<file path="config.mk">
export PLATFORM = asap7
export DESIGN_NAME = esdi_serial_engine
export DESIGN_NICKNAME = d
export VERILOG_FILES = /design/src/rtl/esdi_pkg.sv /design/src/rtl/esdi_sync.sv /design/src/rtl/esdi_serial_engine.sv
export SDC_FILE = /design/constraint.sdc
export NUM_CORES = 1
export LEC_CHECK = 0
export BUFFER_PORTS_ARGS = -buffer_cell BUFx2_ASAP7_75t_R
export CAP_MARGIN = 40
export CORE_MARGIN = 0.5
export CORE_UTILIZATION = 53
export CORNER = TC
export DETAILED_ROUTE_END_ITERATION = 10
export PLACE_DENSITY = 0.79
export SLEW_MARGIN = 20
export SYNTH_ARGS = -nofsm -noshare
export SYNTH_HDL_FRONTEND = slang
export SYNTH_SLANG_ARGS = --single-unit
export TNS_END_PERCENT = 100
</file>
<file path="constraint.sdc">
# times in ps, capacitances in fF
create_clock -name clk -period 570 [get_ports clk]
set_input_delay 171 -clock clk [delete_from_list [all_inputs] [get_ports clk]]
set_output_delay 171 -clock clk [all_outputs]
set_load 1 [all_outputs]
</file>
<file path="src/rtl/esdi_pkg.sv">
// esdi_pkg -- shared types and helpers for the ESDI serial command engine.
//   esdi_state_t : sequencing states of the engine
//   ESDI_WORD_W  : command/status word width
//   ESDI_FRAME_W : serial frame width (word plus one parity bit)
//   odd_parity() : parity bit that makes a word plus that bit hold an odd count of ones
package esdi_pkg;

  localparam int ESDI_WORD_W  = 16;
  localparam int ESDI_FRAME_W = 17;

  typedef enum logic [2:0] {
    IDLE      = 3'd0,
    CMD_SETUP = 3'd1,
    CMD_REQ   = 3'd2,
    CMD_REL   = 3'd3,
    RSP_REQ   = 3'd4,
    RSP_REL   = 3'd5,
    WAIT_CC   = 3'd6,
    FINISH    = 3'd7
  } esdi_state_t;

  function automatic logic odd_parity(input logic [ESDI_WORD_W-1:0] data);
    return ~(^data);
  endfunction

endpackage

</file>
<file path="src/rtl/esdi_sync.sv">
// esdi_sync -- W-bit two-flop synchronizer for asynchronous ESDI pins.
//   clk, rst : block clock, asynchronous active-high reset (flops clear to 0)
//   d        : asynchronous inputs
//   q        : synchronized outputs, two clk cycles behind d
module esdi_sync #(
  parameter int W = 1
) (
  input  logic         clk,
  input  logic         rst,
  input  logic [W-1:0] d,
  output logic [W-1:0] q
);

  logic [W-1:0] meta;

  // Two-stage capture of the asynchronous inputs.
  always_ff @(posedge clk or posedge rst) begin
    if (rst) begin
      meta <= '0;
      q    <= '0;
    end else begin
      meta <= d;
      q    <= meta;
    end
  end

endmodule

</file>
<file path="src/rtl/esdi_serial_engine.sv">
// esdi_serial_engine -- ESDI serial command/status handshake engine.
// Shifts a 17-bit command frame (word + odd parity) out on esdi_command_data
// with a REQ/ACK handshake per bit, reads back up to MAX_RSP 17-bit status
// frames from esdi_confstat_data, then waits for command complete.
// Ports:
//   clk, rst                 : clock, asynchronous active-high reset
//   cmd_valid/ready/word/rsp_cnt : host command interface
//   rsp_valid/word/perr      : received status word (one-cycle pulse)
//   done                     : end-of-sequence pulse (also on timeout)
//   err_timeout              : sticky timeout flag, cleared on next command
//   attention                : synchronized esdi_attention
//   esdi_*                   : ESDI serial interface pins
// Optional feature: define ESDI_PARITY_CHECK_EN to check status-frame parity
// (rsp_perr); otherwise rsp_perr is 0 and the parity bit is dropped.
module esdi_serial_engine
  import esdi_pkg::*;
#(
  parameter int CLK_DIV     = 4,
  parameter int TIMEOUT_CYC = 100000,
  parameter int MAX_RSP     = 4
) (
  input  logic                   clk,
  input  logic                   rst,
  input  logic                   cmd_valid,
  output logic                   cmd_ready,
  input  logic [ESDI_WORD_W-1:0] cmd_word,
  input  logic [2:0]             cmd_rsp_cnt,
  output logic                   rsp_valid,
  output logic [ESDI_WORD_W-1:0] rsp_word,
  output logic                   rsp_perr,
  output logic                   done,
  output logic                   err_timeout,
  output logic                   attention,
  output logic                   esdi_transfer_req,
  output logic                   esdi_command_data,
  input  logic                   esdi_transfer_ack,
  input  logic                   esdi_confstat_data,
  input  logic                   esdi_command_complete,
  input  logic                   esdi_attention
);

  localparam logic [7:0]  DIV_LAST  = 8'(CLK_DIV - 1);
  localparam logic [31:0] TMO_LAST  = 32'(TIMEOUT_CYC - 1);
  localparam logic [2:0]  MAX_RSP_V = 3'(MAX_RSP);

  esdi_state_t state, next_state;
  logic [3:0]  sync_q;
  logic        ack_s, cs_s, cc_s;
  logic [7:0]  div_cnt;
  logic [31:0] tmo_cnt;
  logic [4:0]  bit_cnt, rbit_cnt;
  logic [2:0]  rsp_left;
  logic [ESDI_FRAME_W-1:0] cmd_shift;
  logic [ESDI_WORD_W-1:0]  rsp_shift;
  logic        ack_armed, accept, in_wait, tmo_hit, hs_rise, word_done;
  logic        abort, perr_calc, req_d, done_d, ready_d;

  esdi_sync #(.W(4)) u_sync (
    .clk (clk),
    .rst (rst),
    .d   ({esdi_attention, esdi_command_complete, esdi_confstat_data, esdi_transfer_ack}),
    .q   (sync_q)
  );

  assign ack_s     = sync_q[0];
  assign cs_s      = sync_q[1];
  assign cc_s      = sync_q[2];
  assign attention = sync_q[3];

  assign esdi_command_data = cmd_shift[ESDI_FRAME_W-1];
  assign accept    = cmd_valid && cmd_ready;
  assign in_wait   = (state inside {CMD_REQ, CMD_REL, RSP_REQ, RSP_REL, WAIT_CC});
  assign tmo_hit   = in_wait && (tmo_cnt == TMO_LAST);
  // A handshake needs REQ up and an ACK that was seen low since the last one,
  // so a stuck-high ACK cannot complete a bit and ends in the timeout.
  assign hs_rise   = esdi_transfer_req && ack_s && ack_armed;
  assign word_done = (state == RSP_REL) && !ack_s && (rbit_cnt == 5'd17);

`ifdef ESDI_PARITY_CHECK_EN
  logic rsp_par;
  // Holds the received parity bit of the status frame in flight.
  always_ff @(posedge clk or posedge rst) begin
    if (rst) begin
      rsp_par <= 1'b0;
    end else if ((state == RSP_REQ) && hs_rise && (rbit_cnt == 5'd16)) begin
      rsp_par <= cs_s;
    end else begin
      rsp_par <= rsp_par;
    end
  end
  assign perr_calc = (odd_parity(rsp_shift) != rsp_par);
`else
  assign perr_calc = 1'b0;
`endif

  // State register.
  always_ff @(posedge clk or posedge rst) begin
    if (rst) begin
      state <= IDLE;
    end else begin
      state <= next_state;
    end
  end

  // Next-state logic; a successful handshake wins over a same-cycle timeout.
  always_comb begin
    next_state = state;
    abort      = 1'b0;
    case (state)
      IDLE: begin
        if (accept) next_state = CMD_SETUP;
        else        next_state = IDLE;
      end
      CMD_SETUP: begin
        if (div_cnt == DIV_LAST) next_state = CMD_REQ;
        else                     next_state = CMD_SETUP;
      end
      CMD_REQ: begin
        if (hs_rise)      next_state = CMD_REL;
        else if (tmo_hit) begin next_state = FINISH; abort = 1'b1; end
        else              next_state = CMD_REQ;
      end
      CMD_REL: begin
        if (!ack_s) begin
          if (bit_cnt == 5'd16) next_state = (rsp_left != 3'd0) ? RSP_REQ : WAIT_CC;
          else                  next_state = CMD_SETUP;
        end else if (tmo_hit) begin
          next_state = FINISH; abort = 1'b1;
        end else begin
          next_state = CMD_REL;
        end
      end
      RSP_REQ: begin
        if (hs_rise)      next_state = RSP_REL;
        else if (tmo_hit) begin next_state = FINISH; abort = 1'b1; end
        else              next_state = RSP_REQ;
      end
      RSP_REL: begin
        if (!ack_s) begin
          if ((rbit_cnt == 5'd17) && (rsp_left == 3'd1)) next_state = WAIT_CC;
          else                                           next_state = RSP_REQ;
        end else if (tmo_hit) begin
          next_state = FINISH; abort = 1'b1;
        end else begin
          next_state = RSP_REL;
        end
      end
      WAIT_CC: begin
        if (cc_s)         next_state = FINISH;
        else if (tmo_hit) begin next_state = FINISH; abort = 1'b1; end
        else              next_state = WAIT_CC;
      end
      FINISH:  next_state = IDLE;
      default: next_state = IDLE;
    endcase
  end

  // Output decode from the upcoming state, so the pins change on state entry.
  always_comb begin
    req_d   = 1'b0;
    done_d  = 1'b0;
    ready_d = 1'b0;
    case (next_state)
      IDLE:    ready_d = 1'b1;
      CMD_REQ: req_d   = 1'b1;
      // Status REQ rises only after CLK_DIV cycles in RSP_REQ, then holds.
      RSP_REQ: req_d   = (state == RSP_REQ) && (esdi_transfer_req || (div_cnt == DIV_LAST));
      FINISH:  done_d  = 1'b1;
      default: req_d   = 1'b0;
    endcase
  end

  // Registered handshake and status outputs.
  always_ff @(posedge clk or posedge rst) begin
    if (rst) begin
      esdi_transfer_req <= 1'b0;
      done              <= 1'b0;
      cmd_ready         <= 1'b1;
    end else begin
      esdi_transfer_req <= req_d;
      done              <= done_d;
      cmd_ready         <= ready_d;
    end
  end

  // Counters, shift registers and response bookkeeping.
  always_ff @(posedge clk or posedge rst) begin
    if (rst) begin
      div_cnt     <= 8'd0;
      tmo_cnt     <= 32'd0;
      ack_armed   <= 1'b0;
      cmd_shift   <= '0;
      bit_cnt     <= 5'd0;
      rbit_cnt    <= 5'd0;
      rsp_left    <= 3'd0;
      rsp_shift   <= '0;
      rsp_valid   <= 1'b0;
      rsp_word    <= '0;
      rsp_perr    <= 1'b0;
      err_timeout <= 1'b0;
    end else begin
      if (next_state != state)  div_cnt <= 8'd0;
      else if (div_cnt != 8'hFF) div_cnt <= div_cnt + 8'd1;

      if ((next_state != state) || !in_wait) tmo_cnt <= 32'd0;
      else                                   tmo_cnt <= tmo_cnt + 32'd1;

      if (!ack_s)       ack_armed <= 1'b1;
      else if (hs_rise) ack_armed <= 1'b0;

      rsp_valid <= 1'b0;

      if (accept) begin
        cmd_shift   <= {cmd_word, odd_parity(cmd_word)};
        rsp_left    <= (cmd_rsp_cnt > MAX_RSP_V) ? MAX_RSP_V : cmd_rsp_cnt;
        bit_cnt     <= 5'd0;
        rbit_cnt    <= 5'd0;
        err_timeout <= 1'b0;
      end

      // Zero is shifted in, so the data pin idles low after the last bit.
      if ((state == CMD_REL) && !ack_s) begin
        cmd_shift <= {cmd_shift[ESDI_FRAME_W-2:0], 1'b0};
        bit_cnt   <= bit_cnt + 5'd1;
      end

      if ((state == RSP_REQ) && hs_rise) begin
        if (rbit_cnt < 5'd16) rsp_shift <= {rsp_shift[ESDI_WORD_W-2:0], cs_s};
        rbit_cnt <= rbit_cnt + 5'd1;
      end

      if (word_done) begin
        rsp_valid <= 1'b1;
        rsp_word  <= rsp_shift;
        rsp_perr  <= perr_calc;
        rsp_left  <= rsp_left - 3'd1;
        rbit_cnt  <= 5'd0;
      end

      if (abort) begin
        err_timeout <= 1'b1;
        cmd_shift   <= '0;
      end
    end
  end

endmodule

</file>
==> results of run 1 <==
## state kept, by name, indices dropped and copies added, names as in the netlist
signal and cells:
state 3, rsp_word 16, ack_armed 1, err_timeout 1, rsp_left 3, rbit_cnt 5
u_sync.q 4, bit_cnt 5, rsp_shift 16, cmd_shift 17, div_cnt 8, tmo_cnt 32
cmd_ready 1, done 1, rsp_valid 1, esdi_transfer_req 1, u_sync.meta 4
## how the worst max path moves through the flow
| stage | from | end | slack [ps] | cells after the start |
|---|---|---|---|---|
| global placement | cmd_valid | tmo_cnt[27] | 143 | 7 |
| finish | tmo_cnt[0] | tmo_cnt[29] | 130 | 6 |
| CTS | tmo_cnt[0] | tmo_cnt[29] | 135 | 6 |
| detailed placement | tmo_cnt[0] | tmo_cnt[29] | 141 | 6 |
| global route | tmo_cnt[0] | tmo_cnt[29] | 120 | 6 |
| floorplan | tmo_cnt[0] | tmo_cnt[29] | 161 | 8 |
## cell type report
class / instances / area [um^2] / area share [%]
clock buffers: 23 / 4.272 / 3.739
clock inverters: 9 / 0.7873 / 0.6891
inverters: 57 / 2.522 / 2.208
multi-input cells: 436 / 49.25 / 43.11
flip-flops and latches: 119 / 45.11 / 39.48
well taps: 100 / 2.916 / 2.552
tie cells: 120 / 5.249 / 4.594
repair buffers: 54 / 4.141 / 3.624
## per-layer routing
metal	vias up	part of all wire, %	wire length [um]
M7	-	0	0
M6	0	0	0
M5	0	2.2	37
M4	46	8.6	146
M3	354	53	899
M2	3809	36	622
M1	2472	-	-
## critical path: cells and delay by family (launching register included)
| kind | cells | cell delay (ps) |
|---|---|---|
| AND/OR/NAND/NOR | 5 | 312 |
| flip-flops | 1 | 80 |
| AO/OA/AOI/OAI | 1 | 17 |
## cell families after synthesis
group | Yosys count
and+or+nand+nor | 232
buffers and inverters | 96
AOI/OAI and AO/OA | 164
xor gates and xnor gates | 40
other | 2
DFF | 119
## synth_stat cells
cell	n	area share (%)
NAND3x1	2	0.32
INVx1	57	2.5
OAI21x1	24	2.8
TIEHIx1	1	0.044
XNOR2x2	36	5.8
BUFx2	37	2.7
OR5x1	10	1.2
OR4x2	3	0.35
AO32x1	1	0.12
AND3x1	31	2.7
AOI211x1	29	5.1
AOI221x1	5	1.0
AND5x1	7	0.82
AO211x2	1	0.23
OA31x2	1	0.22
NAND2x1	53	4.6
OAI22x1	1	0.15
OA211x2	19	2.2
BUFx3	1	0.088
AOI21x1	32	3.7
DFFASRHQNx1	119	45
AO21x1	20	1.8
NOR3x1	10	1.6
OA22x2	1	0.15
AND4x1	16	1.6
XOR2x2	4	0.64
OR4x1	13	1.3
BUFx6f	1	0.15
AND2x2	30	2.6
AO31x2	1	0.23
OA21x2	29	3.0
OR3x1	29	2.5
TIELOx1	1	0.044
OR2x2	15	1.3
NOR2x1	13	1.1
## per-stage QoR
stage / utilization, % / hold slack, ps / cells / instance area (um^2) / power (mW)
after floorplan: - / 46.63 / 771 / 105.0 / 0.1718
after global placement: 59.20 / 47.02 / 886 / 109.2 / 0.1778
after detailed placement: 59.20 / 47.09 / 886 / 109.2 / 0.1781
after CTS: 61.94 / 42.72 / 918 / 114.2 / 0.4431
after global routing: 61.94 / 42.76 / 918 / 114.2 / 0.4530
final: 61.94 / 41.12 / 918 / 114.2 / 0.4406
## cell usage in the layout (no fill, tap or decap), types with 5 or more instances in the layout
master,Yosys,layout
XNOR2x2,36,36
NOR3x1,10,10
OR5x1,10,10
AND4x1,16,16
BUFx2,37,50
OA21x2,29,29
AND3x1,31,31
AO21x1,20,20
AOI211x1,29,29
OAI21x1,24,24
AND5x1,7,7
NAND2x1,53,53
NOR2x1,13,13
OR2x2,15,15
INVx1,57,56
BUFx10,0,18
DFFASRHQNx1,119,119
AND2x2,30,30
INVx3,0,5
OR4x1,13,13
OR3x1,29,29
AOI21x1,32,32
AOI221x1,5,5
TIEHIx1,1,119
OA211x2,19,19
## power by group
group | internal [mW] | switching [mW] | leakage [nW]
clock | 0.160 | 0.106 | 7.18
sequential | 0.146 | 0.000552 | 17.8
combinational | 0.0114 | 0.0167 | 63.4
total | 0.317 | 0.123 | 88.4
==> results.txt, run 1 <==
slowest stage delay, CP - 80 ps
largest net degree at the start of global routing - 70
synthesized area - 99.86 um^2
core area - 184.4 um^2
DP Wirelength - 1.163 mm
R2R cell count - 6
Max VDD drop - 1.826 mV
Root Driver - BUFx4
WL final - 1.705 mm
RSZ-0062 raised after global routing - no
crit end category - flop
first-pass GRT wire length - 2.802 mm
Simple-Gate Fraction of Synth Area - 22.21%
drt wl/cell - 1.857 um
critical path's most frequent cell - OR4x2
pre-CTS WS - 140.9 ps
setup slack after layout - 129.6 ps
synthesized area per cell - 0.1529 um^2
synth-to-layout area growth - 14.41%
main combinational cell family by area after synthesis - simple AND/OR/NAND/NOR gates
Pleak - 88.44 nW
CP Data Required Time - 626 ps
Max Clock Freq - 2271 MHz
critical path cell sequence - OR5x1, OR4x2, OR4x2, OR4x2, OR3x1, AOI221x1
WP data arrival - 497 ps
Worst Hold Class - reg -> reg
buffer count from post-CTS setup fixing - 0
global route overflow - 0
Die Width - 14.73 um
DRC - 0
DRT iter0 DRCs - 226
M4 Use GR - 2.264%
post-synthesis adder-cell area fraction - 0%
die height - 14.73 um
hold endpoint - u_sync.q[2]
GR Layer Usage M3 - 20.66%
HP Start - u_sync.meta[2]
# fillers - 963
Fin Setup TNS - 0 ps
Synth Instances - 653
clock sink total - 119
PwrDens - 3857 nW/um^2
CTS clk-pin slew, worst paths - 14 ps
maximum capacitance violations - 0
proportion of layout cells with a drive suffix above 1 - 27.87%
Port Buffers - 48
Compound-Gate Fraction of Synth Area - 20.67%
Reg2Reg Launch Point - tmo_cnt[0]
Ys Warns - 1
CP max FO - 11
nature of the critical path startpoint - flop
GRT busiest layer - M2
count of final max-slew check failures - 0
measured slew at the worst slew-check pin - 196.0 ps
Hold Vio Cnt, Final - 0
status - finished, final reports clean
post-cts resize count - 0
GP Congestion - 0.5663
crit path time final - 440.4 ps
reg2reg end - tmo_cnt[29]
row count - 50
M2 Resource Use GR - 22.99%
xor/xnor cell area share of the yosys netlist - 6.424%
R2R setup slack - 130 ps
Vias - 6681
Top Ports - 50
Slowest-stage cell, CP - DFFASRHQNx1
H-tree lvl count - 4
vias per cell - 7.278
clk buf depth - 2
hold buffers post-CTS - 0
Yosys cell types - 35
period utilization - 77.27%
CP Class - reg -> reg
ANT nets after route - 0
CTS tree - built
number of diodes - 0
hold path cells - 1
clk_skew - 8.210 ps
number of global-route vias before repair - 6197
die area - 216.9 um^2
total track usage - 9.876%
fin nets - 831
Initial Util - 54.14%
Skew-Pair Late Insertion Delay - 85 ps
Seq/Total Area, Yosys - 45.17%
max_slew headroom - 38.75%
1st-pass router iterations - 4
Setup-failing EPs final - 0
Seq cells post-synth - 119
TritonCTS Buffers - 17
Power figures use the tool's default switching activity.
==> run 2, diff against run 1 <==
--- a/config.mk
+++ b/config.mk
@@ -11,7 +11,7 @@
 export CORE_UTILIZATION = 53
 export CORNER = TC
 export DETAILED_ROUTE_END_ITERATION = 10
-export PLACE_DENSITY = 0.79
+export PLACE_DENSITY = 0.76
 export SLEW_MARGIN = 20
 export SYNTH_ARGS = -nofsm -noshare
 export SYNTH_HDL_FRONTEND = slang
==> constraint.sdc (replaced) <==
# times in ps, capacitances in fF
create_clock -name clk -period 410 [get_ports clk]
set_input_delay 123 -clock clk [delete_from_list [all_inputs] [get_ports clk]]
set_output_delay 123 -clock clk [all_outputs]
set_load 1 [all_outputs]
==> run 2 against run 1 <==
  * Sequential cell count did not move
  * Non-clock buffer count increased by 17
  * Worst setup slack worse by 110 ps
  * Critical path type unchanged
  * Power rose by 42%
  * Final cell count grew 1.7%
  * Highest routed layer unchanged
  * Maximum frequency increased by 14%
  * Critical path depth decreased by 1
  * Clock-buffer cell count increased by 3
==> results.txt, run 2 (synthesis gave the netlist of run 1 again) <==
CTS tree - built
PwrDens - 5396 nW/um^2
H-tree lvl count - 4
clk_skew - 5.857 ps
vias per cell - 7.192
Post-DP Area - 110.9 um^2
RSZ-0062 raised after global routing - no
post-cts resize count - 0
status - finished, final reports clean
critical path cell sequence - INVx1, AND3x1, AND2x2, NAND2x1, AOI21x1
Worst Hold Class - in -> reg
GP Congestion - 0.5746
crit path time final - 387.9 ps
Port Buffers - 48
1st-pass router iterations - 3
Die Width - 14.73 um
Largest regs - tmo_cnt x32, cmd_shift x17
Sequential cell area - 45.11 um^2
final core utilization - 62.96%
global route overflow - 0
Root Driver - BUFx4
number of diodes - 0
largest net degree at the start of global routing - 41
synth-to-layout area growth - 16.30%
Skew-Pair Late Insertion Delay - 84 ps
TritonCTS Buffers - 17
Slowest-stage cell, CP - DFFASRHQNx1
DRC - 0
buffer count from post-CTS setup fixing - 0
Pleak - 92.71 nW
R2R setup slack - 22 ps
CP bufs+invs - 1
Fin Setup TNS - 0 ps
row count - 50
commonest non-fill, non-tap cells in the layout - DFFASRHQNx1, TIEHIx1, INVx1, NAND2x1, BUFx2
number of global-route vias before repair - 6224
Vias - 6717
total track usage - 10.11%
CP max FO - 21
clock sink total - 119
nature of the critical path startpoint - flop
Initial Util - 54.14%
Reg with most FFs - tmo_cnt
Top Family by Delay on Critical Path - simple AND/OR/NAND/NOR gates
fin nets - 848
drt wl/cell - 1.808 um
clk buf depth - 2
Tot Pwr - 626.7 uW
DP Wirelength - 1.181 mm
count of final max-slew check failures - 0
worst hold slack - 39.82 ps
cell area after layout - 116.1 um^2
crit end category - flop
die area - 216.9 um^2
WP data arrival - 447 ps
first-pass GRT wire length - 2.849 mm
hold buffers post-CTS - 0
# fillers - 945
core area - 184.4 um^2
multi-input combinational cell area - 49.25 um^2
max_slew headroom - 46.16%
CP Class - reg -> reg
WL final - 1.689 mm
ANT nets after route - 0
slowest stage delay, CP - 91 ps
die height - 14.73 um
Top Ports - 50
CP Data Required Time - 469 ps
Largest register FFs - 32
DRT iter0 DRCs - 141
Max Clock Freq - 2578 MHz
period utilization - 94.60%
CTS clk-pin slew, worst paths - 14 ps
Max VDD drop - 2.106 mV
measured slew at the worst slew-check pin - 172.3 ps
maximum capacitance violations - 0
proportion of layout cells with a drive suffix above 1 - 29.26%
Hold Vio Cnt, Final - 0
Setup-failing EPs final - 0
-- run 2: path summary, 6_finish.rpt --
path / start / end / cells after the start
worst max register to register: state[2] / rsp_shift[3] / 5
worst min-delay path: esdi_attention / u_sync.meta[3] / 1
min in group asynchronous: rst / u_sync.meta[3] / 2
worst max-delay path: state[2] / rsp_shift[3] / 5
worst min register to register: u_sync.meta[2] / u_sync.q[2] / 1
max in group asynchronous: rst / tmo_cnt[18] / 3
-- run 2: layer usage --
metal  wire, um  track usage [%]  vias up
M2          635            23.78     3797
M7            0                0        -
M6            0                0        0
M1            -                -     2505
M5           38            2.718        0
M4          134            2.783       57
M3          881            20.39      358
-- run 2: cell type report --
cell class                 instances  area share, %
clock inverter                     5         0.3515
timing repair buffer              71          4.997
sequential                       119          38.84
tie                              120          4.520
clock buffer                      26          4.193
tap                              100          2.511
multi-input combinational        436          42.41
inverter                          57          2.172
-- run 2: power breakdown --
part	internal, mW	total, mW	leakage, nW	switching, mW
Combinational	0.0162	0.0393	67.3	0.0230
Clock	0.244	0.383	7.54	0.139
Sequential	0.204	0.204	17.8	0.000776
Total	0.464	0.627	92.7	0.163
-- run 2: metrics by stage --
stage / cells / setup slack, ps
floorplan: 771 / 0.9597
global placement: 903 / 32.98
detailed placement: 903 / 26.84
CTS: 934 / 27.26
global route: 934 / 10.26
finish: 934 / 22.14
-- run 2: worst reg2reg max path, stage delays in order (launching register included) --
cell and delay, ps:
DFFASRHQNx1 91, INVx1 49, AND3x1 54, AND2x2 56
NAND2x1 83, AOI21x1 32
